[src/rtl/f_pc_unit_pkg.sv]
// f_pc_unit_pkg: next-PC kind codes and fetch address map shared by the fetch stage
package f_pc_unit_pkg;
    typedef enum logic [2:0] {
        npc_seq    = 3'd0,
        npc_branch = 3'd1,
        npc_j      = 3'd2,
        npc_jr     = 3'd3,
        npc_eret   = 3'd4
    } npc_op_e;
    localparam logic [31:0] DEF_PC_RESET   = 32'h0000_3000;
    localparam logic [31:0] DEF_PC_HANDLER = 32'h0000_4180;
    localparam logic [31:0] DEF_IM_LO      = 32'h0000_3000;
    localparam logic [31:0] DEF_IM_HI      = 32'h0000_6ffc;
endpackage

[src/rtl/f_npc_calc.sv]
// f_npc_calc: combinational next-PC selection from the D-stage control and operands
module f_npc_calc import f_pc_unit_pkg::*; (
    input  logic [2:0]  NPCOp,
    input  logic        Flag,
    input  logic [31:0] F_PC,
    input  logic [31:0] D_PC,
    input  logic [15:0] D_Imm16,
    input  logic [25:0] D_Index,
    input  logic [31:0] D_RsData,
    input  logic [31:0] EPC,
    output logic [31:0] npc
);
    logic [31:0] seq_pc;
    logic [31:0] br_pc;
    logic [31:0] j_pc;
    // branch offset is relative to the delay slot; j keeps the region bits of the jump itself
    always_comb begin
        seq_pc = F_PC + 32'd4;
        br_pc  = D_PC + 32'd4 + {{14{D_Imm16[15]}}, D_Imm16, 2'b00};
        j_pc   = {D_PC[31:28], D_Index, 2'b00};
        npc    = (NPCOp == npc_branch && Flag) ? br_pc :
                 (NPCOp == npc_j)              ? j_pc :
                 (NPCOp == npc_jr)             ? D_RsData :
                 (NPCOp == npc_eret)           ? EPC : seq_pc;
    end
endmodule

[src/rtl/f_pc_unit.sv]
// f_pc_unit: fetch PC register with exception/stall priority and fetch-side status flags
module f_pc_unit import f_pc_unit_pkg::*; #(
    parameter logic [31:0] PC_RESET   = DEF_PC_RESET,
    parameter logic [31:0] PC_HANDLER = DEF_PC_HANDLER,
    parameter logic [31:0] IM_LO      = DEF_IM_LO,
    parameter logic [31:0] IM_HI      = DEF_IM_HI
) (
    input  logic        clk,
    input  logic        reset,
    input  logic        Stall,
    input  logic        Req,
    input  logic [2:0]  NPCOp,
    input  logic        Flag,
    input  logic [31:0] D_PC,
    input  logic [15:0] D_Imm16,
    input  logic [25:0] D_Index,
    input  logic [31:0] D_RsData,
    input  logic [31:0] EPC,
    output logic [31:0] F_PC,
    output logic        F_BD,
    output logic        F_ExcAdEL,
    output logic        F_Flush
);
    logic [31:0] npc;
    f_npc_calc u_npc (
        .NPCOp   (NPCOp),
        .Flag    (Flag),
        .F_PC    (F_PC),
        .D_PC    (D_PC),
        .D_Imm16 (D_Imm16),
        .D_Index (D_Index),
        .D_RsData(D_RsData),
        .EPC     (EPC),
        .npc     (npc)
    );
    // reset beats exception entry, which beats stall, which beats normal redirect
    always_ff @(posedge clk) begin
        if (reset)
            F_PC <= PC_RESET;
        else if (Req)
            F_PC <= PC_HANDLER;
        else if (!Stall)
            F_PC <= npc;
    end
    // status seen by F/D and CP0: delay-slot marker, fetch address error, eret bubble
    always_comb begin
        F_BD      = (NPCOp == npc_branch) || (NPCOp == npc_j) || (NPCOp == npc_jr);
        F_ExcAdEL = (F_PC[1:0] != 2'b00) || (F_PC < IM_LO) || (F_PC > IM_HI);
        F_Flush   = (NPCOp == npc_eret) && !Stall && !Req;
    end
endmodule

[config.mk]
export PLATFORM = asap7
export DESIGN_NAME = f_pc_unit
export DESIGN_NICKNAME = d
export VERILOG_FILES = /design/src/rtl/f_pc_unit_pkg.sv /design/src/rtl/f_npc_calc.sv /design/src/rtl/f_pc_unit.sv
export SDC_FILE = /design/constraint.sdc
export NUM_CORES = 1
export LEC_CHECK = 0
export BUFFER_PORTS_ARGS = -buffer_cell BUFx4_ASAP7_75t_R
export CORE_MARGIN = 1
export CORE_UTILIZATION = 30
export CORNER = BC
export CTS_BUF_LIST = BUFx2_ASAP7_75t_R BUFx4_ASAP7_75t_R BUFx8_ASAP7_75t_R
export DETAILED_ROUTE_END_ITERATION = 10
export GPL_TIMING_DRIVEN = 0
export PLACE_DENSITY_LB_ADDON = 0.1
export SLEW_MARGIN = 10
export SYNTH_ARGS = -nofsm -noshare
export SYNTH_HDL_FRONTEND = slang
export SYNTH_HIERARCHICAL = 1
export SYNTH_MINIMUM_KEEP_SIZE = 0
export SYNTH_SLANG_ARGS = --single-unit
[constraint.sdc]
# times in ps, capacitances in fF
create_clock -name clk -period 470 [get_ports clk]
set_input_delay 94 -clock clk [delete_from_list [all_inputs] [get_ports clk]]
set_output_delay 94 -clock clk [all_outputs]
set_load 1 [all_outputs]
---- Word level (Yosys, flattened, before mapping) ----
Index checks and enable logic that the tools add are counted.
word-level totals
  bits in registers ....................... 32
  input port bits ......................... 146
  output and inout bits ................... 35
  logic and storage cells ................. 29
operators by class
  $add $sub $neg .......................... 3
  magnitude comparators ................... 2
  eq/ne operators ......................... 5
  mux-type cells .......................... 6
  reduce and logical (&&, ||, !) cells .... 11
operators by type and width
  operator                 number
  $mux W32                 4
  $add A32 B3 Y32 const B  2
  $add A32 B32 Y32         1
  $gt A32 B15 Y1 const B   1
  $lt A32 B14 Y1 const B   1
  $mux W15                 2
  $eq A3 B2 Y1 const B     2
  $logic_or A1 B1 Y1       4
  $eq A3 B1 Y1 const B     1
  $eq A3 B3 Y1 const B     1
  $logic_and A1 B1 Y1      3
  $logic_not A1 Y1         2
  $ne A2 B1 Y1 const B     1
  $reduce_bool A2 Y1       1
  $reduce_or A2 Y1         1

---- Depth between registers and ports, before layout ----
Gate-level depths: netlist (run 1).
  depth after elaboration ................. 7
  gate-level depth with buffers ........... 14
  mapped depth without buffers ............ 14

---- Cells and area by module ----
Netlist (run 1), hierarchy kept.
modules (own cells, without submodules)
  module      times used  cells each  area each (um2)  sequential area each (um2)
  f_npc_calc  1           608         65.318           0.000
  f_pc_unit   1           159         19.770           9.331

---- Worst setup path before layout (run 1) ----
OpenSTA, ideal clock, no wires.
  kind .................................... input -> register
  start point ............................. input port D_Imm16[1]
  end point ............................... register F_PC[31]
  library setup time ...................... 10.1 ps
  arrival time ............................ 351.3 ps
  required time ........................... 459.9 ps
  path slack .............................. 108.6 ps
  cell stages on the path ................. 14
  buffers on the path ..................... 0
  path through ............................ XOR2x2 OA21x2 FAx1 INVx1 NAND3x1 AOI21x1 OA211x2 OA21x2 OA211x2 OA21x2 OA21x2 OR3x2 OR2x2 OA211x2
on the way
  word-level cells in the longest chain between the ends .. 2
ends and longest elaborated chain
  element               line              source
  start, declared       f_pc_unit.sv:15   input logic [15:0] D_Imm16,
  $add A32 B32 Y32      f_npc_calc.sv:19  br_pc = D_PC + 32'd4 + {{14{D_Imm16[15]}}, D_Imm16, 2'b00};
  $mux W32              f_npc_calc.sv:21  npc = (NPCOp == npc_branch && Flag) ? br_pc :
  named net npc[31]     f_pc_unit.sv:24   logic [31:0] npc;
  end signal, assigned  f_pc_unit.sv:43   F_PC <= npc;
  end, declared         f_pc_unit.sv:19   output logic [31:0] F_PC,
The timed path passes the listed nets, and every way through them passes these cells.
A chain may end at the register's enable or synchronous reset.

---- Final worst setup path (run 1) ----
  start point ............................. input port D_PC[3]
  end point ............................... register F_PC[31]
on the way
  word-level cells in the longest chain between the ends .. 3
ends and longest elaborated chain
  element            line              source
  start, declared    f_pc_unit.sv:14   input logic [31:0] D_PC,
  $add A32 B3 Y32    f_npc_calc.sv:19
  $add A32 B32 Y32   f_npc_calc.sv:19
  $mux W32           f_npc_calc.sv:21
  named net npc[31]  f_pc_unit.sv:24
The timed path passes the listed nets, and every way through them passes these cells.

==> impl_metrics.ini, run 1 <==
[power]
powerDensity_mw_per_mm2 = 4639
combPwrFrac_pct = 64.4
clock_power_share_pct = 13.3
swShare_pct = 34.74
pwr-share-seq_pct = 22.3
leakagePower_nw = 78.08
p_int_mw = 0.3247
switchingPower_mw = 0.1729
vdd_drop_max_uv = 1681

[synthesis]
async_flop_share_pct = 0
synth_ff_type = DFFHQNx1
synth_seq_cells = 32
syn-num-nets = 914
seq_area_frac_synth_pct = 10.97
synthCells = 767
yosysUniqueCellTypes = 49
netlist_area_um2 = 85.09
yosysWarnings = 33
avgSynthCellArea_um2 = 0.1109

[setup_path]
critPathKind = in -> reg
crit_slowest_cell = OA211x2
path_common_cell = OA21x2
worstRegToRegCells = 12
rr_endpoint = F_PC[31]
crit_path_end_kind = register
cp.required_ps = 510
worstPathCellList = BUFx4, XOR2x2, OA21x2, FAx1, INVx1, NAND3x1, AOI21x1, OA211x2, OA21x2, OA211x2, OA21x2, OA21x2, OR3x2, OR2x2, OA211x2
crit_path_max_incr_delay_ps = 28
cp_data_arrival_time_ps = 388
cp_max_fo = 4
worstReg2RegStart = F_PC[2]
r2r_slack_ps = 133
startpoint_type = input pin

[sta]
fmax_ghz = 2.869
relSlewSlack_pct = 83.44
report.final.slew_viol_count = 0
timing.final.crit_share_pct = 74.17
final_hold_viol_count = 0
worst_slew_pin_slew_ps = 52.98
period_needed_ps = 348.6
setup_viol = 0
finalSetupTns_ps = 0
rsz0062_at_grt = no
skew_ps = 2.736

[cts]
cts_resized = 0
cts_setup_buffers = 0
cts_buffers = 5
cts_root_buf = BUFx4
worstSkewPairLatency_ps = 42
clk_pin_slew_ps = 15
htreeDepth = 2
hold_buffers = 0
cts_sinks = 32
cts_max_path_buffers = 2
cts_tree = done

[layout]
design_area_um2 = 107.3
largest_register_ffs = 32
final_cell_mix = BUFx4 (181), AO21x1 (72), INVx1 (71), OA211x2 (61), AND2x2 (60)
top_regs = F_PC (32)
final_cells = 1074
regMostFlops = F_PC
layout_commonest_cell = BUFx4
n_fill_cell = 1605
antennaDiodeCount = 0
final_nets = 1096
syn_to_final_growth_pct = 26.10
drive_gt1_share_pct = 57.68

[drt]
detail_route.wl_per_cell_um = 2.624
drt_iter0_drc = 193
viasPerCell = 7.294
postRouteWirelength_um = 2818
drcViolationCount = 0
ant_nets = 0
vias = 7834
dr.pass1.iters = 4

[place]
io_buffers = 175
dpl_cell_area_um2 = 106.6
dp_cells = 1066
gp_congestion = 0.5828
hpwlAfterDp_um = 2454

[min_path]
worstHoldPathType = reg -> reg
holdPathStages = 2
hold-path-endpoint = F_PC[10]
min_from = F_PC[10]

[global_route]
overflow = 0
grt_max_degree = 12
grt_pass1_wl_um = 4116
grt_pass1_vias = 7273
track_usage_pct = 9.347

[die]
dieArea_um2 = 355.0
core_um2 = 281.1
start_util_pct = 30.27
rows = 62
ios = 181
die_x_um = 18.84
die_y_um = 18.84

[outcome]
status = completed

[job]
max-cap-violations = 0
-- worst max-delay path, delay by kind of cell --
| kind | cells | cell delay (ps) |
|---|---|---|
| AO/OA/AOI/OAI | 8 | 160 |
| XOR/XNOR | 1 | 21 |
| adder cells (fa/ha/maj) | 1 | 22 |
| buffers and inverters | 2 | 32 |
| AND/OR/NAND/NOR | 3 | 55 |
-- cell families after synthesis --
kind of cell / count (synthesis) / synth area share, %
flops: 32 / 10.97
fa+ha+maj: 11 / 1.782
xor+xnor: 93 / 17.60
compound gates: 235 / 30.81
buf+inv: 116 / 7.848
simple gates: 280 / 31.00
-- power by group through the flow --
stage                     registers (mW)  logic [mW]  clock network, mW
final                              0.111       0.321             0.0663
after global routing               0.111       0.333             0.0710
after CTS                          0.111       0.322             0.0681
after detailed placement           0.114       0.321                  0
after global placement             0.114       0.321                  0
after floorplan                    0.114       0.231                  0
-- worst max-delay path by stage --
stage	start	end	slack, ps	depth (start not counted)
after floorplan	D_Imm16[1]	F_PC[31]	109	14
after global placement	D_PC[3]	F_PC[31]	72	15
after detailed placement	D_PC[3]	F_PC[31]	71	15
after CTS	D_PC[3]	F_PC[31]	121	15
after global routing	D_PC[3]	F_PC[31]	115	15
final	D_PC[3]	F_PC[31]	121	15
-- layout make-up --
class	count	area (um2)	share of cell area (%)
Multi-Input combinational cell	619	69.08	64.38
Sequential cell	32	9.331	8.697
Timing Repair Buffer	175	17.86	16.65
Clock inverter	3	0.2187	0.2038
Tap cell	124	3.616	3.370
Clock buffer	5	0.5103	0.4756
Inverter	72	3.164	2.949
Buffer	44	3.514	3.275
-- cells in the mapped netlist (all sizes together), types with 2 or more instances --
master	instances	area share, %
OA211	61	8.4
OR2	35	3.6
AND5	7	1.4
NOR2	26	2.7
DFFHQN	32	11
NAND2	36	3.8
AND3	47	4.8
OR4	9	1.1
AO21	73	7.5
NOR3	8	1.5
AOI211	2	0.41
OA22	4	0.69
AND2	61	6.3
XNOR2	59	11
AOI21	8	1.1
AO31	2	0.55
AND4	18	2.3
AO211	3	0.82
OR3	31	3.2
INV	72	3.7
AO22	3	0.46
OA21	39	4.7
AO221	13	2.2
XOR2	34	6.4
BUF	44	4.1
OAI21	4	0.55
AO32	18	2.5
MAJ	10	1.5
-- metal layers --
| layer | vias up | global-route usage (%) | wire, um |
|---|---|---|---|
| M1 | 3095 | - | - |
| M2 | 4176 | 21.83 | 1172 |
| M3 | 406 | 17.40 | 1250 |
| M4 | 157 | 1.460 | 155 |
| M5 | 0 | 5.095 | 238 |
| M6 | 0 | 0 | 0 |
| M7 | - | 0 | 0 |
-- through the flow --
step                worst slack, ps  total power, mW  util (%)  hold slack, ps
global route                  114.9           0.5154     38.17           60.77
CTS                           121.2           0.5007     38.17           57.90
global placement              72.11           0.4356     37.91           57.26
detailed placement            71.00           0.4354     37.91           57.66
finish                        121.4           0.4977     38.17           57.64
floorplan                     108.6           0.3454         -           56.13
No activity file was read; power rests on OpenSTA's default activity.
==> inputs of run 2 (changes only) <==
==> constraint.sdc (replaced) <==
# times in ps, capacitances in fF
create_clock -name clk -period 310 [get_ports clk]
set_input_delay 62 -clock clk [delete_from_list [all_inputs] [get_ports clk]]
set_output_delay 62 -clock clk [all_outputs]
set_load 1 [all_outputs]
==> run 2 against run 1 <==
  * Global-route usage hardly changed
  * Highest routed layer unchanged
  * Clock power is 43% higher
  * Register-to-register slack worse by 130 ps
  * Combinational power is 53% higher
  * Count of clock-buffer cells in the layout stayed put
  * Final area is 1.6% higher
  * Sequential power is 52% higher
  * Final cell count is 1.4% higher
  * Sequential cell count stayed put
==> impl_metrics.ini, run 2 (synthesis gave the netlist of run 1 again) <==
[outcome]
status = completed

[sta]
worst_slew_pin_slew_ps = 54.42
relSlewSlack_pct = 82.99
report.final.slew_viol_count = 0
fmax_ghz = 3.278
timing.final.crit_share_pct = 98.41
skew_ps = 2.934
setup_viol = 0
rsz0062_at_grt = yes
period_needed_ps = 305.1
final_hold_viol_count = 0

[drt]
dr.pass1.iters = 4
drcViolationCount = 0
drt_iter0_drc = 213
viasPerCell = 7.268
vias = 7915
postRouteWirelength_um = 2842
detail_route.wl_per_cell_um = 2.610
ant_nets = 0

[layout]
layout_commonest_cell = BUFx4
final_cells = 1089
antennaDiodeCount = 0
multiInputGateArea_um2 = 69.08
top_regs = F_PC (32)
syn_to_final_growth_pct = 28.14
regMostFlops = F_PC
largest_register_ffs = 32
n_fill_cell = 1543
final_nets = 1112
final_cell_mix = BUFx4 (179), AO21x1 (72), INVx1 (61), OA211x2 (61), AND2x2 (60)
drive_gt1_share_pct = 59.38
ff_latch_area_um2 = 9.331

[min_path]
worstHoldPathType = in -> reg
hold-path-endpoint = F_PC[13]
min_from = reset
holdPathStages = 2

[cts]
cts_tree = done
cts_buffers = 5
worstSkewPairLatency_ps = 41
cts_sinks = 32
cts_root_buf = BUFx4
hold_buffers = 0
cts_max_path_buffers = 2
htreeDepth = 2
clk_pin_slew_ps = 14

[place]
io_buffers = 175
dp_cells = 1066
hpwlAfterDp_um = 2451
gp_congestion = 0.5760

[power]
vdd_drop_max_uv = 2294
power_mw = 0.7551
leakagePower_nw = 80.00
powerDensity_mw_per_mm2 = 6926

[job]
max-cap-violations = 0

[setup_path]
r2r_slack_ps = 5
crit_slowest_cell = OR3x1
rr_endpoint = F_PC[31]
worstRegToRegCells = 12
crit_family = compound AO/OA/AOI/OAI gates
crit_buf_inv = 2
cp_data_arrival_time_ps = 343
startpoint_type = input pin
crit_path_max_incr_delay_ps = 27
crit_path_end_kind = register
worstReg2RegStart = F_PC[3]
cp.depth = 15
cp.required_ps = 348
critPathKind = in -> reg
cp_max_fo = 4
worstPathCellList = BUFx6f, XOR2x2, OA21x2, FAx1, OR3x1, AOI21x1, OA211x2, OA21x2, OR2x2, AO32x1, BUFx3, NOR3x1, OR3x1, OR2x2, OA211x2

[die]
start_util_pct = 30.27
rows = 62
core_um2 = 281.1
die_y_um = 18.84
die_x_um = 18.84
ios = 181
dieArea_um2 = 355.0

[global_route]
grt_pass1_wl_um = 4082
grt_pass1_vias = 7212
grt_max_degree = 11
track_usage_pct = 9.312
overflow = 0
## run 2: cell type report
cell class	instances	area share (%)
clock inverter	2	0.1337
clock buffer	5	0.4680
timing repair buffer	191	17.91
tap	124	3.316
buffer	44	3.223
inverter	72	3.036
sequential	32	8.558
multi-input combinational	619	63.36
## run 2: worst max-delay path by stage
stage | end | slack [ps] | startpoint
final | F_PC[23] | 5 | D_PC[3]
after global routing | F_PC[23] | -3 | D_Imm16[1]
after CTS | F_PC[31] | 0.7 | F_PC[2]
after detailed placement | F_PC[31] | -55 | D_Imm16[1]
after global placement | F_PC[31] | -54 | D_PC[3]
after floorplan | F_PC[31] | -18 | D_Imm16[1]
## run 2: what timing repair did
action	in CTS	in global routing
gates cloned	0	0
setup buffers	10	6
pin swaps	11	13
resized for setup	5	6
setup endpoints to repair	7	6
## run 2: layer usage
metal  vias up  wire length, um  GRT usage (%)
M7           -                0              0
M6           0                0              0
M5           0              227          4.912
M4         147              152          1.515
M3         399             1276          17.41
M2        4242             1186          21.74
M1        3127                -              -
## run 2: metrics by stage
stage	hold WS, ps	util [%]	TNS, ps	setup slack (ps)	instance area [um2]
2_1_floorplan	56.13	-	-50.41	-17.53	85.15
3_3_place_gp	57.33	37.93	-523.2	-54.35	106.6
3_5_place_dp	57.63	37.93	-527.1	-54.90	106.6
4_1_cts	39.27	38.52	0	0.7457	108.3
5_1_grt	38.49	38.78	-2.996	-2.996	109.0
6_report	40.41	38.78	0	4.924	109.0
## run 2: power by group
part           internal (mW)  total (mW)  switching [mW]  leakage (nW)
combinational          0.289       0.492           0.203          74.3
clock                 0.0416      0.0945          0.0529         0.478
sequential             0.165       0.169         0.00425          5.17
total                  0.495       0.755           0.260          80.0
## run 2: worst reg2reg max path, stage delays in order, from the launching register on
cell	delay (ps)
DFFHQNx1	38
INVx2	9
AND5x2	35
AND4x2	36
AND5x2	29
AND2x4	18
AND4x2	28
XNOR2x1	16
AO21x1	16
AOI211x1	9
OR3x2	28
OR2x2	16
OA211x2	24
==> inputs of run 3 (changes only) <==
--- a/config.mk
+++ b/config.mk
@@ -13,6 +13,7 @@
 export DETAILED_ROUTE_END_ITERATION = 10
 export GPL_TIMING_DRIVEN = 0
 export PLACE_DENSITY_LB_ADDON = 0.1
+export REMOVE_ABC_BUFFERS = 1
 export SLEW_MARGIN = 10
 export SYNTH_ARGS = -nofsm -noshare
 export SYNTH_HDL_FRONTEND = slang
==> run 3 against run 2 <==
  * Largest cell class unchanged
  * Non-clock buffer count decreased by 32
  * Via count down 1.9%
  * Largest power group unchanged
  * Critical path type unchanged
  * Worst setup slack better by 0.45 ps
  * Sequential share of layout area rose by 0.14 points
==> impl_metrics.ini, run 3 (synthesis gave the netlist of run 1 again) <==
[global_route]
overflow = 0
track_usage_pct = 8.956
grt_pass1_wl_um = 3999
grt_max_degree = 38
grt_pass1_vias = 7279

[drt]
viasPerCell = 7.331
vias = 7763
wl_m4_um = 199
detail_route.wl_per_cell_um = 2.564
drt_iter0_drc = 153
ant_nets = 0
dr.pass1.iters = 5
m3_length_um = 1235
m2_length_um = 1119
postRouteWirelength_um = 2715
drcViolationCount = 0

[die]
ios = 181
die_y_um = 18.84
start_util_pct = 30.27
dieArea_um2 = 355.0
die_x_um = 18.84
rows = 62
core_um2 = 281.1

[place]
io_buffers = 180
gp_congestion = 0.5445
dpl_cell_area_um2 = 103.6
place_ws_ps = -114.4
dp_cells = 1027
hpwlAfterDp_um = 2068

[cts]
clk_pin_slew_ps = 15
cts_root_buf = BUFx4
worstSkewPairLatency_ps = 41
cts_tree = done
hold_buffers = 0
cts_sinks = 32
cts_buffers = 5
htreeDepth = 2
cts_max_path_buffers = 2

[sta]
skew_ps = 2.687
report.final.slew_viol_count = 0
setup_slack_ps = 5.374
timing.final.crit_share_pct = 98.27
worst_slew_pin_slew_ps = 177.6
final_hold_viol_count = 0
setup_viol = 0
finalSetupTns_ps = 0
period_needed_ps = 304.6
fmax_ghz = 3.283
relSlewSlack_pct = 44.49
rsz0062_at_grt = yes

[min_path]
worstHoldPathType = in -> reg
holdPathStages = 2

[setup_path]
r2r_slack_ps = 7
cp_data_arrival_time_ps = 343
crit_path_max_incr_delay_ps = 27
startpoint_type = input pin
crit_buf_inv = 2
cp.required_ps = 348
crit_path_end_kind = register
crit_family = compound AO/OA/AOI/OAI gates
worstPathCellList = BUFx12f, XOR2x2, OA21x2, FAx1, OR3x1, AOI21x1, OA211x2, OA21x2, OA211x2, OA21x2, BUFx3, NOR3x1, OR3x2, OR2x2, OA211x2
cp.depth = 15
worstRegToRegCells = 13
worstReg2RegStart = F_PC[11]
crit_slowest_cell = OR3x1
endpoint = F_PC[31]
cp_max_fo = 4
critPathKind = in -> reg
rr_endpoint = F_PC[21]
startpoint = D_PC[3]

[power]
vdd_drop_max_uv = 1991
powerDensity_mw_per_mm2 = 7151
pwr-share-seq_pct = 22.1
leakagePower_nw = 78.54
combPwrFrac_pct = 63.2
p_int_mw = 0.5128
clock_power_share_pct = 14.7
switchingPower_mw = 0.2539
swShare_pct = 33.11

[layout]
design_area_um2 = 107.2
final_nets = 1081
post-route-util_pct = 38.14
multiInputGateArea_um2 = 69.31
largest_register_ffs = 32
layout_commonest_cell = BUFx4
n_fill_cell = 1466
top_regs = F_PC (32)
regMostFlops = F_PC
antennaDiodeCount = 0
drive_gt1_share_pct = 58.93
final_cells = 1059
ff_latch_area_um2 = 9.331
final_cell_mix = BUFx4 (183), AO21x1 (72), OA211x2 (61), AND2x2 (59), INVx1 (57)
syn_to_final_growth_pct = 26.01

[outcome]
status = completed

[job]
max-cap-violations = 0
run 3: cell types whose count changed in the layout (fill, tap and decap cells not counted), sizes merged:
cell  change
BUF      -29
INV       -2
OR4       +1
run 3: metrics by stage:
step | power [mW] | hold slack, ps
global route | 0.7950 | 36.82
finish | 0.7667 | 39.04
global placement | 0.6511 | 56.78
CTS | 0.7651 | 37.97
detailed placement | 0.6501 | 56.02
floorplan | 0.5048 | 56.13
run 3: area by class of cell:
class | count | share of cell area [%]
multi-input cells | 620 | 64.65
repair buffers | 203 | 19.36
flip-flops and latches | 32 | 8.703
well taps | 124 | 3.372
inverters | 72 | 3.141
clock buffers | 8 | 0.7751
run 3: power by group through the flow:
stage                     logic, mW  clock network (mW)  registers (mW)
after detailed placement      0.477                   0           0.173
after floorplan               0.332                   0           0.173
after CTS                     0.481               0.115           0.169
after global placement        0.478                   0           0.173
final                         0.485               0.113           0.169
after global routing          0.506               0.120           0.169
run 3: worst min path at each step:
| stage | slack [ps] | startpoint | to |
|---|---|---|---|
| floorplan | 56 | F_PC[10] | F_PC[10] |
| global placement | 57 | F_PC[10] | F_PC[10] |
| detailed placement | 56 | F_PC[10] | F_PC[10] |
| CTS | 38 | reset | F_PC[13] |
| global route | 37 | reset | F_PC[12] |
| finish | 39 | reset | F_PC[12] |
run 3: what timing repair did:
item | CTS | global route
pin swaps | 17 | 11
setup buffers | 7 | 16
resized for setup | 23 | 4
endpoints found under the setup margin | 31 | 10
cloned | 1 | 0
run 3: per-layer routing:
layer | vias to the layer above | share of wire (%) | track usage [%]
M4 | 121 | 7.3 | 1.864
M6 | 0 | 0 | 0
M5 | 2 | 5.9 | 3.602
M3 | 425 | 45 | 17.18
M2 | 4147 | 41 | 21.00
M1 | 3068 | - | -
M7 | - | 0 | 0
